### src/rtl/uart_tx_ctrl.sv
// Memory-mapped UART transmit controller: decodes a 16-byte MMIO window on the core data bus,
// queues TX bytes in a FIFO and hands them to the Uart one at a time via start/busy.
module uart_tx_ctrl #(
    parameter logic [31:0] UART_BASE  = 32'h1000_0000,
    parameter int          FIFO_DEPTH = 8
) (
    input  logic        clk,
    input  logic        rst,
    input  logic [31:0] address,
    input  logic [31:0] write_data,
    input  logic        write_enable,
    input  logic [3:0]  write_mask,
    input  logic [31:0] dmem_read_data,
    output logic [31:0] read_data,
    output logic        dmem_write_enable,
    output logic        uart_start,
    output logic [7:0]  uart_data,
    input  logic        uart_busy
);
    localparam int PW = $clog2(FIFO_DEPTH);
    localparam int CW = PW + 1;

    typedef enum logic [1:0] {IDLE, START, WAIT_BUSY, WAIT_DONE} state_t;

    state_t        state_q, state_d;
    logic [7:0]    mem [FIFO_DEPTH];
    logic [PW-1:0] rd_ptr, wr_ptr;
    logic [CW-1:0] count;
    logic          overflow;
    logic          hit, full, empty;
    logic [1:0]    reg_sel;
    logic          push_req, push_ok, status_wr, pop;
    logic          start_d;
    logic [7:0]    data_d;
    logic [31:0]   status;
    logic          unused;

    assign unused  = ^{address[1:0], write_data[31:8], write_mask[3:1]};

    assign hit     = (address[31:4] == UART_BASE[31:4]);
    assign reg_sel = address[3:2];
    assign full    = (count == CW'(FIFO_DEPTH));
    assign empty   = (count == '0);

    assign push_req  = write_enable & hit & (reg_sel == 2'd0) & write_mask[0];
    assign push_ok   = push_req & ~full;
    assign status_wr = write_enable & hit & (reg_sel == 2'd1);

    always_comb begin
        status          = '0;
        status[0]       = full;
        status[1]       = empty;
        status[2]       = uart_busy;
        status[3]       = overflow;
        status[8 +: CW] = count;
    end

    always_comb begin
        if (!hit)                 read_data = dmem_read_data;
        else if (reg_sel == 2'd1) read_data = status;
        else                      read_data = '0;
    end

    assign dmem_write_enable = write_enable & ~hit;

    // Pop only on the IDLE->START transition; the head byte is latched into uart_data there.
    always_comb begin
        state_d = state_q;
        pop     = 1'b0;
        start_d = 1'b0;
        data_d  = uart_data;
        case (state_q)
            IDLE: begin
                if (!empty && !uart_busy) begin
                    pop     = 1'b1;
                    start_d = 1'b1;
                    data_d  = mem[rd_ptr];
                    state_d = START;
                end
            end
            START:     state_d = WAIT_BUSY;
            WAIT_BUSY: if (uart_busy)  state_d = WAIT_DONE;
            WAIT_DONE: if (!uart_busy) state_d = IDLE;
            default:   state_d = IDLE;
        endcase
    end

    always_ff @(posedge clk or negedge rst) begin
        if (!rst) begin
            state_q    <= IDLE;
            uart_start <= 1'b0;
            uart_data  <= '0;
        end else begin
            state_q    <= state_d;
            uart_start <= start_d;
            uart_data  <= data_d;
        end
    end

    // Storage needs no reset: occupancy is tracked by count/pointers.
    always_ff @(posedge clk) begin
        if (push_ok) mem[wr_ptr] <= write_data[7:0];
    end

    always_ff @(posedge clk or negedge rst) begin
        if (!rst) begin
            rd_ptr   <= '0;
            wr_ptr   <= '0;
            count    <= '0;
            overflow <= 1'b0;
        end else begin
            if (push_ok) wr_ptr <= wr_ptr + PW'(1);
            if (pop)     rd_ptr <= rd_ptr + PW'(1);
            case ({push_ok, pop})
                2'b10:   count <= count + CW'(1);
                2'b01:   count <= count - CW'(1);
                default: count <= count;
            endcase
            if (push_req && full) overflow <= 1'b1;
            else if (status_wr)   overflow <= 1'b0;
        end
    end
endmodule

### config.mk
export PLATFORM = asap7
export DESIGN_NAME = uart_tx_ctrl
export DESIGN_NICKNAME = d
export VERILOG_FILES = /design/src/rtl/uart_tx_ctrl.sv
export SDC_FILE = /design/constraint.sdc
export NUM_CORES = 1
export LEC_CHECK = 0
export BUFFER_PORTS_ARGS = -buffer_cell BUFx2_ASAP7_75t_R
export CORE_MARGIN = 0.75
export CORE_UTILIZATION = 55
export CORNER = BC
export CTS_BUF_LIST = BUFx2_ASAP7_75t_R BUFx4_ASAP7_75t_R BUFx8_ASAP7_75t_R
export DETAILED_ROUTE_END_ITERATION = 10
export HOLD_SLACK_MARGIN = 8.0
export PLACE_DENSITY_LB_ADDON = 0.05
export SLEW_MARGIN = 5
export SYNTH_ARGS = -nofsm -noshare
export SYNTH_HDL_FRONTEND = slang
export SYNTH_SLANG_ARGS = --single-unit
export TNS_END_PERCENT = 5
### constraint.sdc
# times in ps, capacitances in fF
create_clock -name clk -period 270 [get_ports clk]
set_input_delay 27 -clock clk [delete_from_list [all_inputs] [get_ports clk]]
set_output_delay 27 -clock clk [all_outputs]
set_load 3 [all_outputs]
==> results by group, run 1 <==
Synth
  • #FFs+latches synth: 86
  • Synth area leaders: DFFHQNx1, DFFASRHQNx1, AO21x1
  • Post-synthesis sequential area ratio: 0.404
  • YS warnings: 1
  • Post-synth ARST share: 0.256
  • Mapped Area: 66.8 sq um
  • Cell count after synthesis: 555
  • Synth area leader: DFFHQNx1
  • Library cells used by synthesis: 29
  • Post-synthesis average cell area: 0.120 sq um
  • Top FF cell, synth: DFFHQNx1
  • Share of Yosys cell area claimed by the top area cell type: 0.279

Final layout
  • Total Nets Final: 803
  • Area grow syn2layout: 19.7%
  • Antenna Cells: 0
  • Share of cells above drive strength 1: 0.374
  • Finished Layout Cells: 783

Routing
  • Routed wl M3: 665 um
  • Drt initial violations: 99
  • Routed M2 length: 518 um
  • Final WL: roughly 1400 um
  • DRC viols: 0
  • Routed M4 length: 168 um
  • Routed len/inst: 1.79 um
  • Routed via count: 5315
  • 1st-pass router iterations: 4
  • Vias per cell: 6.79
  • DRT antenna net count: 0

Flow run
  • Max Cap Viol: 0

Timing
  • Relative slew slack: 0.598
  • Setup WS post-layout: 24.3 ps
  • Worst Hold Slack: between 9 and 10 ps
  • Pins Over Slew Limit: 0
  • Final worst path period need: around 250 ps
  • RSZ-0062 raised after global routing: false
  • Setup violators final: 0
  • Max Freq: 4070 MHz
  • Clock Skews: approximately 4 ps
  • TNS Setup: 0 ps
  • Worst slew pin tran: 129 ps
  • Final Hold Viols: 0
  • Fin crit share: 0.910

Global route
  • GRT Overall Usage: 0.113
  • GRT overflow: 0
  • Pin count of the biggest net entering global routing: 68
  • Global-route wire length before repair: 2260 um
  • Vias in the first global route: 4976

Clocking
  • TritonCTS buffer count: 9
  • TritonCTS clock tree: built
  • Post-CTS Resized: 0
  • CTS clock-pin slew for the worst setup and hold paths: 18 ps
  • Setup bufs post-CTS: 0
  • # hold bufs at CTS: 13
  • CTS Buffer Depth: 2
  • CTS sink count: 86
  • Clock root buffer: BUFx4
  • Skew-Pair Late Insertion Delay: 49 ps
  • Deepest level of the CTS H-tree: 3

Power and ir drop
  • Leak Pwr: 0.0520 uW
  • Pwr/cell area: 18400 nW/um^2
  • Worst IR Drop VDD: 15.4 mV

Placed design
  • Dpl cells: roughly 750
  • Pre-CTS setup slack: 17.5 ps
  • HPWL Detailed: 1010 um
  • GPL Wtd Cong: 0.562
  • PortBufs: around 120

Die
  • Starting Density: 0.564
  • Die area: 157 sq um
  • FP Rows: 40
  • Core ar.: 118 sq um
  • Chip Height: 12.5 um
  • IO Pins: 146
  • Die width: roughly 13 um

Critical path
  • Cell mode on critical path: AND2x2
  • Critical Path AT: approximately 280 ps
  • WP data required: between 300 and 400 ps
  • Crit path kind: flop to flop
  • Critical path's slowest cell: DFFASRHQNx1
  • Critical path cell sequence: AND3x1 -> AND2x2 -> OR5x1 -> AND2x2 -> FAx1 -> AND2x2 -> AO32x1 -> XNOR2x2
  • Worst Setup End Kind: flop
  • CP max FO: 5
  • Delay of the slowest critical-path stage: 56 ps
  • Startpoint types: flop

Status
  • Status: finished, final reports clean

Min path
  • Hold/Removal Path Class: input pin to async pin
per-layer routing:
metal | track usage | part of all wire
M2 | 0.263 | 0.37
M3 | 0.223 | 0.47
M4 | 0.0367 | 0.12
M5 | 0.0345 | 0.036
M6 | 0 | 0
M7 | 0 | 0
kinds of logic (layout without fill, tap and decap cells):
logic type / after synthesis / in the layout / synth area share
simple gates: 196 / 196 / 0.270
compound gates: 146 / 146 / 0.214
buf+inv: 118 / 245 / 0.0906
flops: 86 / 86 / 0.404
xor+xnor: 7 / 7 / 0.0168
fa+ha+maj: 1 / 1 / 0.00306
other cells: 1 / 22 / 0.000655
worst max-delay path: cells and delay by family (launching register included):
| kind | cells | cell delay [ps] |
|---|---|---|
| AO/OA/AOI/OAI | 1 | 19 |
| AND/OR/NAND/NOR | 5 | 119 |
| flip-flops | 1 | 56 |
| adder cells (fa/ha/maj) | 1 | 19 |
| XOR/XNOR | 1 | 21 |
final cells by class:
class                   instances  area (sq um)
tie cells                      22         0.962
multi-input cells             350          33.7
fillers                       694          38.5
well taps                      80          2.33
repair buffers                139          10.5
clock inverters                 4         0.292
flip-flops and latches         86          27.0
clock buffers                  12          1.24
inverters                      90          3.94
cells in the final DEF, fill, tap and decap left out, types with 22 or more instances in the layout:
cell type,Yosys,final
OA21x2,24,24
DFFASRHQNx1,22,22
INVx1,90,90
AO21x1,83,83
OR3x1,22,22
OA211x2,33,33
TIEHIx1,1,22
AND2x2,38,38
NAND2x1,40,40
AND3x1,58,58
BUFx2,27,131
DFFHQNx1,64,64
cells in the mapped netlist, types with 7 or more instances:
cell type,n
AND2x2,38
AND3x1,58
AO21x1,83
BUFx2,27
DFFASRHQNx1,22
DFFHQNx1,64
INVx1,90
NAND2x1,40
NOR2x1,8
OA211x2,33
OA21x2,24
OR3x1,22
OR4x1,9
XNOR2x2,7
report_power, final:
part           leakage [uW]  internal [uW]  switching, uW  total [uW]
logic                0.0378            308            316         624
clock network       0.00112            113            162         275
registers            0.0131            532           35.9         568
path summary, 6_finish.rpt:
path	startpoint	to	slack [ps]	cells past startpoint
min	rst	uart_data[0]$_DFFE_PN0P_	10	3
min in group clk	write_data[6]	mem[6][6]$_DFFE_PP_	12	3
max in group asynchronous	rst	count[2]$_DFFE_PN0P_	243	3
max	count[1]$_DFFE_PN0P_	count[2]$_DFFE_PN0P_	24	8
min reg2reg	overflow$_DFFE_PN0P_	overflow$_DFFE_PN0P_	38	1
max reg2reg	count[1]$_DFFE_PN0P_	count[2]$_DFFE_PN0P_	24	8
flip-flops by register name (all words and copies together) (netlist names):
register	count
mem	64
uart_data	8
count	4
rd_ptr	3
wr_ptr	3
state_q	2
overflow	1
uart_start	1
per-stage QoR:
step	power (uW)	util	instance area, sq um
final	1470	0.675	79.9
after global routing	1510	0.675	79.9
after CTS	1460	0.675	79.9
after detailed placement	1200	0.654	77.4
after global placement	1190	0.654	77.4
after floorplan	1070	-	67.7
Note: power is estimated with default switching activity, not from simulation.
==> run 2, diff against run 1 <==
--- a/config.mk
+++ b/config.mk
@@ -9,7 +9,7 @@
 export CORE_MARGIN = 0.75
 export CORE_UTILIZATION = 55
 export CORNER = BC
-export CTS_BUF_LIST = BUFx2_ASAP7_75t_R BUFx4_ASAP7_75t_R BUFx8_ASAP7_75t_R
+export CTS_BUF_LIST = BUFx8_ASAP7_75t_R
 export DETAILED_ROUTE_END_ITERATION = 10
 export HOLD_SLACK_MARGIN = 8.0
 export PLACE_DENSITY_LB_ADDON = 0.05
==> results by group, run 2 (same netlist as run 1, synthesis figures left out) <==
Final layout
  • Area grow syn2layout: 19.8%
  • Most frequent cells in the layout: BUFx2, INVx1, AO21x1
  • Finished Core Util: 0.676 (+0.000739)
  • Fillers: 684 (-1.4%)
  • Commonest non-fill, non-tap cell in the layout: BUFx2
  • Largest register FFs: 64 (unchanged)
  • Share of cells above drive strength 1: 0.365 (-0.00917)
  • Antenna Cells: 0 (unchanged)
  • Total Nets Final: 796 (-0.87%)
  • Biggest register: mem
  • Regs by FF count: mem (64), uart_data (8), count (4)

Timing
  • Worst slew pin tran: 136 ps (+7.79 ps)
  • RSZ-0062 raised after global routing: false
  • Max Freq: 4070 MHz (about the same)
  • Final Hold Viols: 0 (unchanged)
  • Pins Over Slew Limit: 0 (unchanged)
  • Setup WS post-layout: 24.5 ps (+0.143 ps)
  • Setup violators final: 0 (unchanged)
  • TNS Setup: 0 ps (unchanged)
  • Fin crit share: 0.909 (about the same)
  • Final worst path period need: 246 ps (-0.143 ps)
  • Relative slew slack: 0.574 (-0.0243)
  • Clock Skews: 3.22 ps (-0.892 ps)

Power and ir drop
  • Leak Pwr: 0.0523 uW (+0.63%)
  • Worst IR Drop VDD: 15.6 mV (+1.5%)
  • Pwr/cell area: 19200 nW/um^2 (+4.5%)
  • Final Power: 1540 uW (+4.7%)

Clocking
  • Deepest level of the CTS H-tree: 3 (unchanged)
  • Skew-Pair Late Insertion Delay: 42 ps (-7 ps)
  • CTS sink count: 86 (unchanged)
  • TritonCTS clock tree: built
  • TritonCTS buffer count: 9 (unchanged)
  • Setup bufs post-CTS: 0 (unchanged)
  • CTS Buffer Depth: 2 (unchanged)
  • Clock root buffer: BUFx8
  • CTS clock-pin slew for the worst setup and hold paths: 14 ps (-4 ps)

Global route
  • Global-route wire length before repair: 2250 um (-0.49%)
  • Pin count of the biggest net entering global routing: 68 (unchanged)
  • GRT overflow: 0 (unchanged)
  • GRT Overall Usage: 0.113 (-0.000368)
  • Vias in the first global route: 4944 (-0.64%)

Critical path
  • CP max FO: 5 (unchanged)
  • Startpoint types: flop
  • R2R depth: 8 (unchanged)
  • CP startpoint: count[1]$_DFFE_PN0P_
  • Reg-to-reg slack, setup: 24 ps (about the same)
  • R2R Path End: count[2]$_DFFE_PN0P_
  • CP endpoint: count[2]$_DFFE_PN0P_
  • WP data required: 299 ps (-8 ps)
  • FF-to-FF Start: count[1]$_DFFE_PN0P_
  • Crit path kind: flop to flop
  • Critical Path AT: 275 ps (-8 ps)
  • Worst Setup End Kind: flop

Die
  • IO Pins: 146 (unchanged)
  • FP Rows: 40 (unchanged)
  • Starting Density: 0.564 (unchanged)
  • Die width: 12.5 um (unchanged)
  • Die area: 157 sq um (unchanged)
  • Core ar.: 118 sq um (unchanged)
  • Chip Height: 12.5 um (unchanged)

Routing
  • DRT antenna net count: 0 (unchanged)
  • Vias per cell: 6.84 (+0.81%)
  • 1st-pass router iterations: 4 (unchanged)
  • Routed via count: 5310 (-0.094%)
  • Routed len/inst: 1.80 um (+0.26%)
  • Final WL: 1400 um (-0.64%)
  • Drt initial violations: 141 (+42%)
  • DRC viols: 0 (unchanged)

Placed design
  • GPL Wtd Cong: 0.562 (unchanged)
  • PortBufs: 116 (unchanged)
  • Pre-CTS setup slack: 17.5 ps (unchanged)
  • HPWL Detailed: 1010 um (unchanged)

Flow run
  • Max Cap Viol: 0 (unchanged)

Min path
  • Hold/Removal Path Class: input pin to flop

Status
  • Status: finished, final reports clean
## run 2: through the flow
step / area [sq um] / std cells / hold slack, ps
after floorplan: 67.7 / 576 / 10.1
after global placement: 77.4 / 754 / 38.3
after detailed placement: 77.4 / 754 / 38.3
after CTS: 79.9 / 775 / 8.23
after global routing: 80.0 / 776 / 8.00
final: 80.0 / 776 / 9.46
## run 2: critical path, cell delays in order (launching register included)
cell	delay, ps
DFFASRHQNx1	54
AND3x1	27
AND2x2	20
OR5x1	36
AND2x2	19
FAx1	19
AND2x2	18
AO32x1	19
XNOR2x2	21
## run 2: metal layers
layer | wire length, um | track usage
M6 | 0 | 0
M7 | 0 | 0
M2 | 537 | 0.265
M3 | 656 | 0.220
M5 | 50 | 0.0353
M4 | 150 | 0.0370
## run 2: final cells by class
type | instances | area [sq um] | area share
Multi-Input combinational cell | 350 | 33.7 | 0.421
Sequential cell | 86 | 27.0 | 0.338
Tie cell | 22 | 0.962 | 0.0120
Timing Repair Buffer | 132 | 9.94 | 0.124
Inverter | 90 | 3.94 | 0.0492
Clock buffer | 10 | 1.75 | 0.0219
Clock inverter | 6 | 0.379 | 0.00474
Tap cell | 80 | 2.33 | 0.0292
## run 2: worst min path at each step
| stage | from | endpoint | cells past startpoint |
|---|---|---|---|
| finish | write_data[6] | mem[6][6]$_DFFE_PP_ | 2 |
| CTS | write_data[7] | mem[6][7]$_DFFE_PP_ | 2 |
| floorplan | rst | count[0]$_DFFE_PN0P_ | 0 |
| global route | write_data[6] | mem[6][6]$_DFFE_PP_ | 2 |
| detailed placement | overflow$_DFFE_PN0P_ | overflow$_DFFE_PN0P_ | 1 |
| global placement | overflow$_DFFE_PN0P_ | overflow$_DFFE_PN0P_ | 1 |
## run 2: power breakdown
part | internal, uW | switching [uW] | total, uW
Sequential | 535 | 35.7 | 571
Combinational | 306 | 314 | 620
Clock | 176 | 168 | 344
Total | 1020 | 519 | 1540
## run 2: what timing repair did
item                       CTS  global route
setup endpoints to repair    0             0
hold buffers                 5             1
hold endpoints to repair    23             2
resized for setup            0             0
==> run 3, diff against run 2 <==
--- a/config.mk
+++ b/config.mk
@@ -13,6 +13,7 @@
 export DETAILED_ROUTE_END_ITERATION = 10
 export HOLD_SLACK_MARGIN = 8.0
 export PLACE_DENSITY_LB_ADDON = 0.05
+export SETUP_SLACK_MARGIN = 50.0
 export SLEW_MARGIN = 5
 export SYNTH_ARGS = -nofsm -noshare
 export SYNTH_HDL_FRONTEND = slang
==> results by group, run 3 (same netlist as run 1, synthesis figures left out) <==
Routing
  • Vias per cell: 6.88 (+0.52%)
  • Routed len/inst: 1.84 um (+2.3%)
  • DRC viols: 0 (unchanged)
  • Final WL: 1440 um (+2.9%)
  • Drt initial violations: 88 (-38%)
  • Routed via count: 5365 (+1.0%)
  • 1st-pass router iterations: 4 (unchanged)
  • DRT antenna net count: 0 (unchanged)

Power and ir drop
  • Combinational Power Share: 0.418 (+0.014)
  • Pwr/cell area: 19400 nW/um^2 (+1.1%)
  • Switch Pwr: 532 uW (+2.6%)
  • Net Sw Frac: 0.340 (+0.00175)
  • Leak Pwr: 0.0534 uW (+2.2%)
  • Register share of total power: 0.361 (-0.011)
  • P_int: 1030 uW (+1.8%)
  • Worst IR Drop VDD: 17.7 mV (+13%)
  • Part of the power in the clock network: 0.221 (-0.003)

Global route
  • GRT overflow: 0 (unchanged)
  • Pin count of the biggest net entering global routing: 68 (unchanged)
  • GRT Overall Usage: 0.114 (+0.000777)
  • Global-route wire length before repair: 2260 um (+0.49%)
  • Vias in the first global route: 4859 (-1.7%)

Die
  • Core ar.: 118 sq um (unchanged)
  • Die width: 12.5 um (unchanged)
  • FP Rows: 40 (unchanged)
  • Starting Density: 0.564 (unchanged)
  • IO Pins: 146 (unchanged)
  • Chip Height: 12.5 um (unchanged)
  • Die area: 157 sq um (unchanged)

Clocking
  • Deepest level of the CTS H-tree: 3 (unchanged)
  • Clock root buffer: BUFx8
  • CTS Buffer Depth: 2 (unchanged)
  • TritonCTS clock tree: built
  • CTS sink count: 86 (unchanged)
  • Skew-Pair Late Insertion Delay: 41 ps (about the same)
  • TritonCTS buffer count: 9 (unchanged)
  • CTS clock-pin slew for the worst setup and hold paths: 13 ps (about the same)

Final layout
  • Share of cells above drive strength 1: 0.369 (+0.00363)
  • Regs by FF count: mem (64), uart_data (8), count (4)
  • Largest register FFs: 64 (unchanged)
  • Antenna Cells: 0 (unchanged)
  • Sequential cell area: 27.0 sq um (unchanged)
  • Area grow syn2layout: 20.9%
  • Most frequent cells in the layout: BUFx2, INVx1, AO21x1
  • Multi-input logic area: 34.0 sq um (+0.82%)
  • Fillers: 697 (+1.9%)
  • Biggest register: mem
  • Commonest non-fill, non-tap cell in the layout: BUFx2
  • Total Nets Final: 800 (+0.50%)

Timing
  • Worst Hold Slack: 6.99 ps (-2.47 ps)
  • RSZ-0062 raised after global routing: true
  • Worst slew pin tran: 129 ps (-7.62 ps)
  • Fin crit share: 0.843 (-0.0664)
  • Pins Over Slew Limit: 0 (unchanged)
  • Final Hold Viols: 0 (unchanged)
  • Relative slew slack: 0.598 (+0.0238)
  • Final worst path period need: 228 ps (-17.9 ps)
  • Clock Skews: 2.78 ps (-0.441 ps)
  • Setup violators final: 0 (unchanged)
  • Max Freq: 4390 MHz (+7.9%)
  • TNS Setup: 0 ps (unchanged)

Flow run
  • Max Cap Viol: 0 (unchanged)

Critical path
  • Startpoint types: flop
  • Crit path kind: flop to flop
  • CP max FO: 36 (+31)
  • Critical Path AT: 260 ps (-14 ps)
  • WP data required: 303 ps (+4 ps)
  • Worst Setup End Kind: flop

Min path
  • Hold/Removal Path Class: input pin to async pin

Status
  • Status: finished, final reports clean

Placed design
  • GPL Wtd Cong: 0.573 (+1.9%)
  • PortBufs: 116 (unchanged)
  • HPWL Detailed: 1010 um (+0.28%)
==> run 3: timing repair <==
action,CTS,global route
gates resized for setup,2,0
cloned,1,0
setup buffers,7,0
pin swaps,3,0
endpoints found under the setup margin,59,51
hold endpoints to repair,23,0
hold buffers,2,0
==> run 3: metal layers <==
metal  wire length, um  up-vias  GRT usage
M3                 652      376      0.213
M2                 550     2779      0.284
M6                   0        0          0
M5                  62        0     0.0394
M4                 170       80     0.0266
M7                   0        -          0
M1                   -     2130          -
==> run 3: final cells by class <==
class,instances,share of cell area
multi-input cells,351,0.421
flip-flops and latches,86,0.334
repair buffers,135,0.129
inverters,90,0.0488
well taps,80,0.0289
clock buffers,10,0.0217
tie cells,22,0.0119
clock inverters,6,0.00470
==> run 3: worst paths after layout <==
| kind | startpoint | endpoint | slack, ps | cells past startpoint |
|---|---|---|---|---|
| hold / removal | rst | uart_start$_DFF_PN0_ | 7 | 2 |
| min in group clk | write_data[7] | mem[7][7]$_DFFE_PP_ | 10 | 2 |
| setup reg to reg | count[1]$_DFFE_PN0P_ | mem[1][3]$_DFFE_PP_ | 42 | 7 |
| setup / recovery | count[1]$_DFFE_PN0P_ | mem[1][3]$_DFFE_PP_ | 42 | 7 |
| max in group asynchronous | rst | count[1]$_DFFE_PN0P_ | 248 | 2 |
| hold reg to reg | overflow$_DFFE_PN0P_ | overflow$_DFFE_PN0P_ | 38 | 1 |
==> run 3: critical path, stage by stage (launching register included) <==
cell and delay [ps]:
DFFASRHQNx1 45, BUFx3 19, NAND3x1 9, OA211x2 27, AND5x1 22, BUFx6f 17, NAND2x1 42, AO21x1 20
==> run 3: power by group through the flow <==
| stage | sequential [uW] | clock [uW] | combinational, uW |
|---|---|---|---|
| floorplan | 587 | 0 | 487 |
| global placement | 586 | 0 | 611 |
| detailed placement | 586 | 0 | 618 |
| CTS | 566 | 347 | 645 |
| global route | 568 | 361 | 675 |
| finish | 566 | 346 | 655 |
==> run 3: stage by stage <==
stage | power, uW | utilization | setup WS (ps) | std cells | instance area (sq um)
after global placement | 1200 | 0.655 | 20.0 | 754 | 77.6
after detailed placement | 1200 | 0.655 | 20.8 | 754 | 77.6
final | 1570 | 0.682 | 42.4 | 780 | 80.7
after CTS | 1560 | 0.682 | 49.1 | 780 | 80.7
after floorplan | 1070 | - | 24.7 | 576 | 67.9
after global routing | 1600 | 0.682 | 41.7 | 780 | 80.7
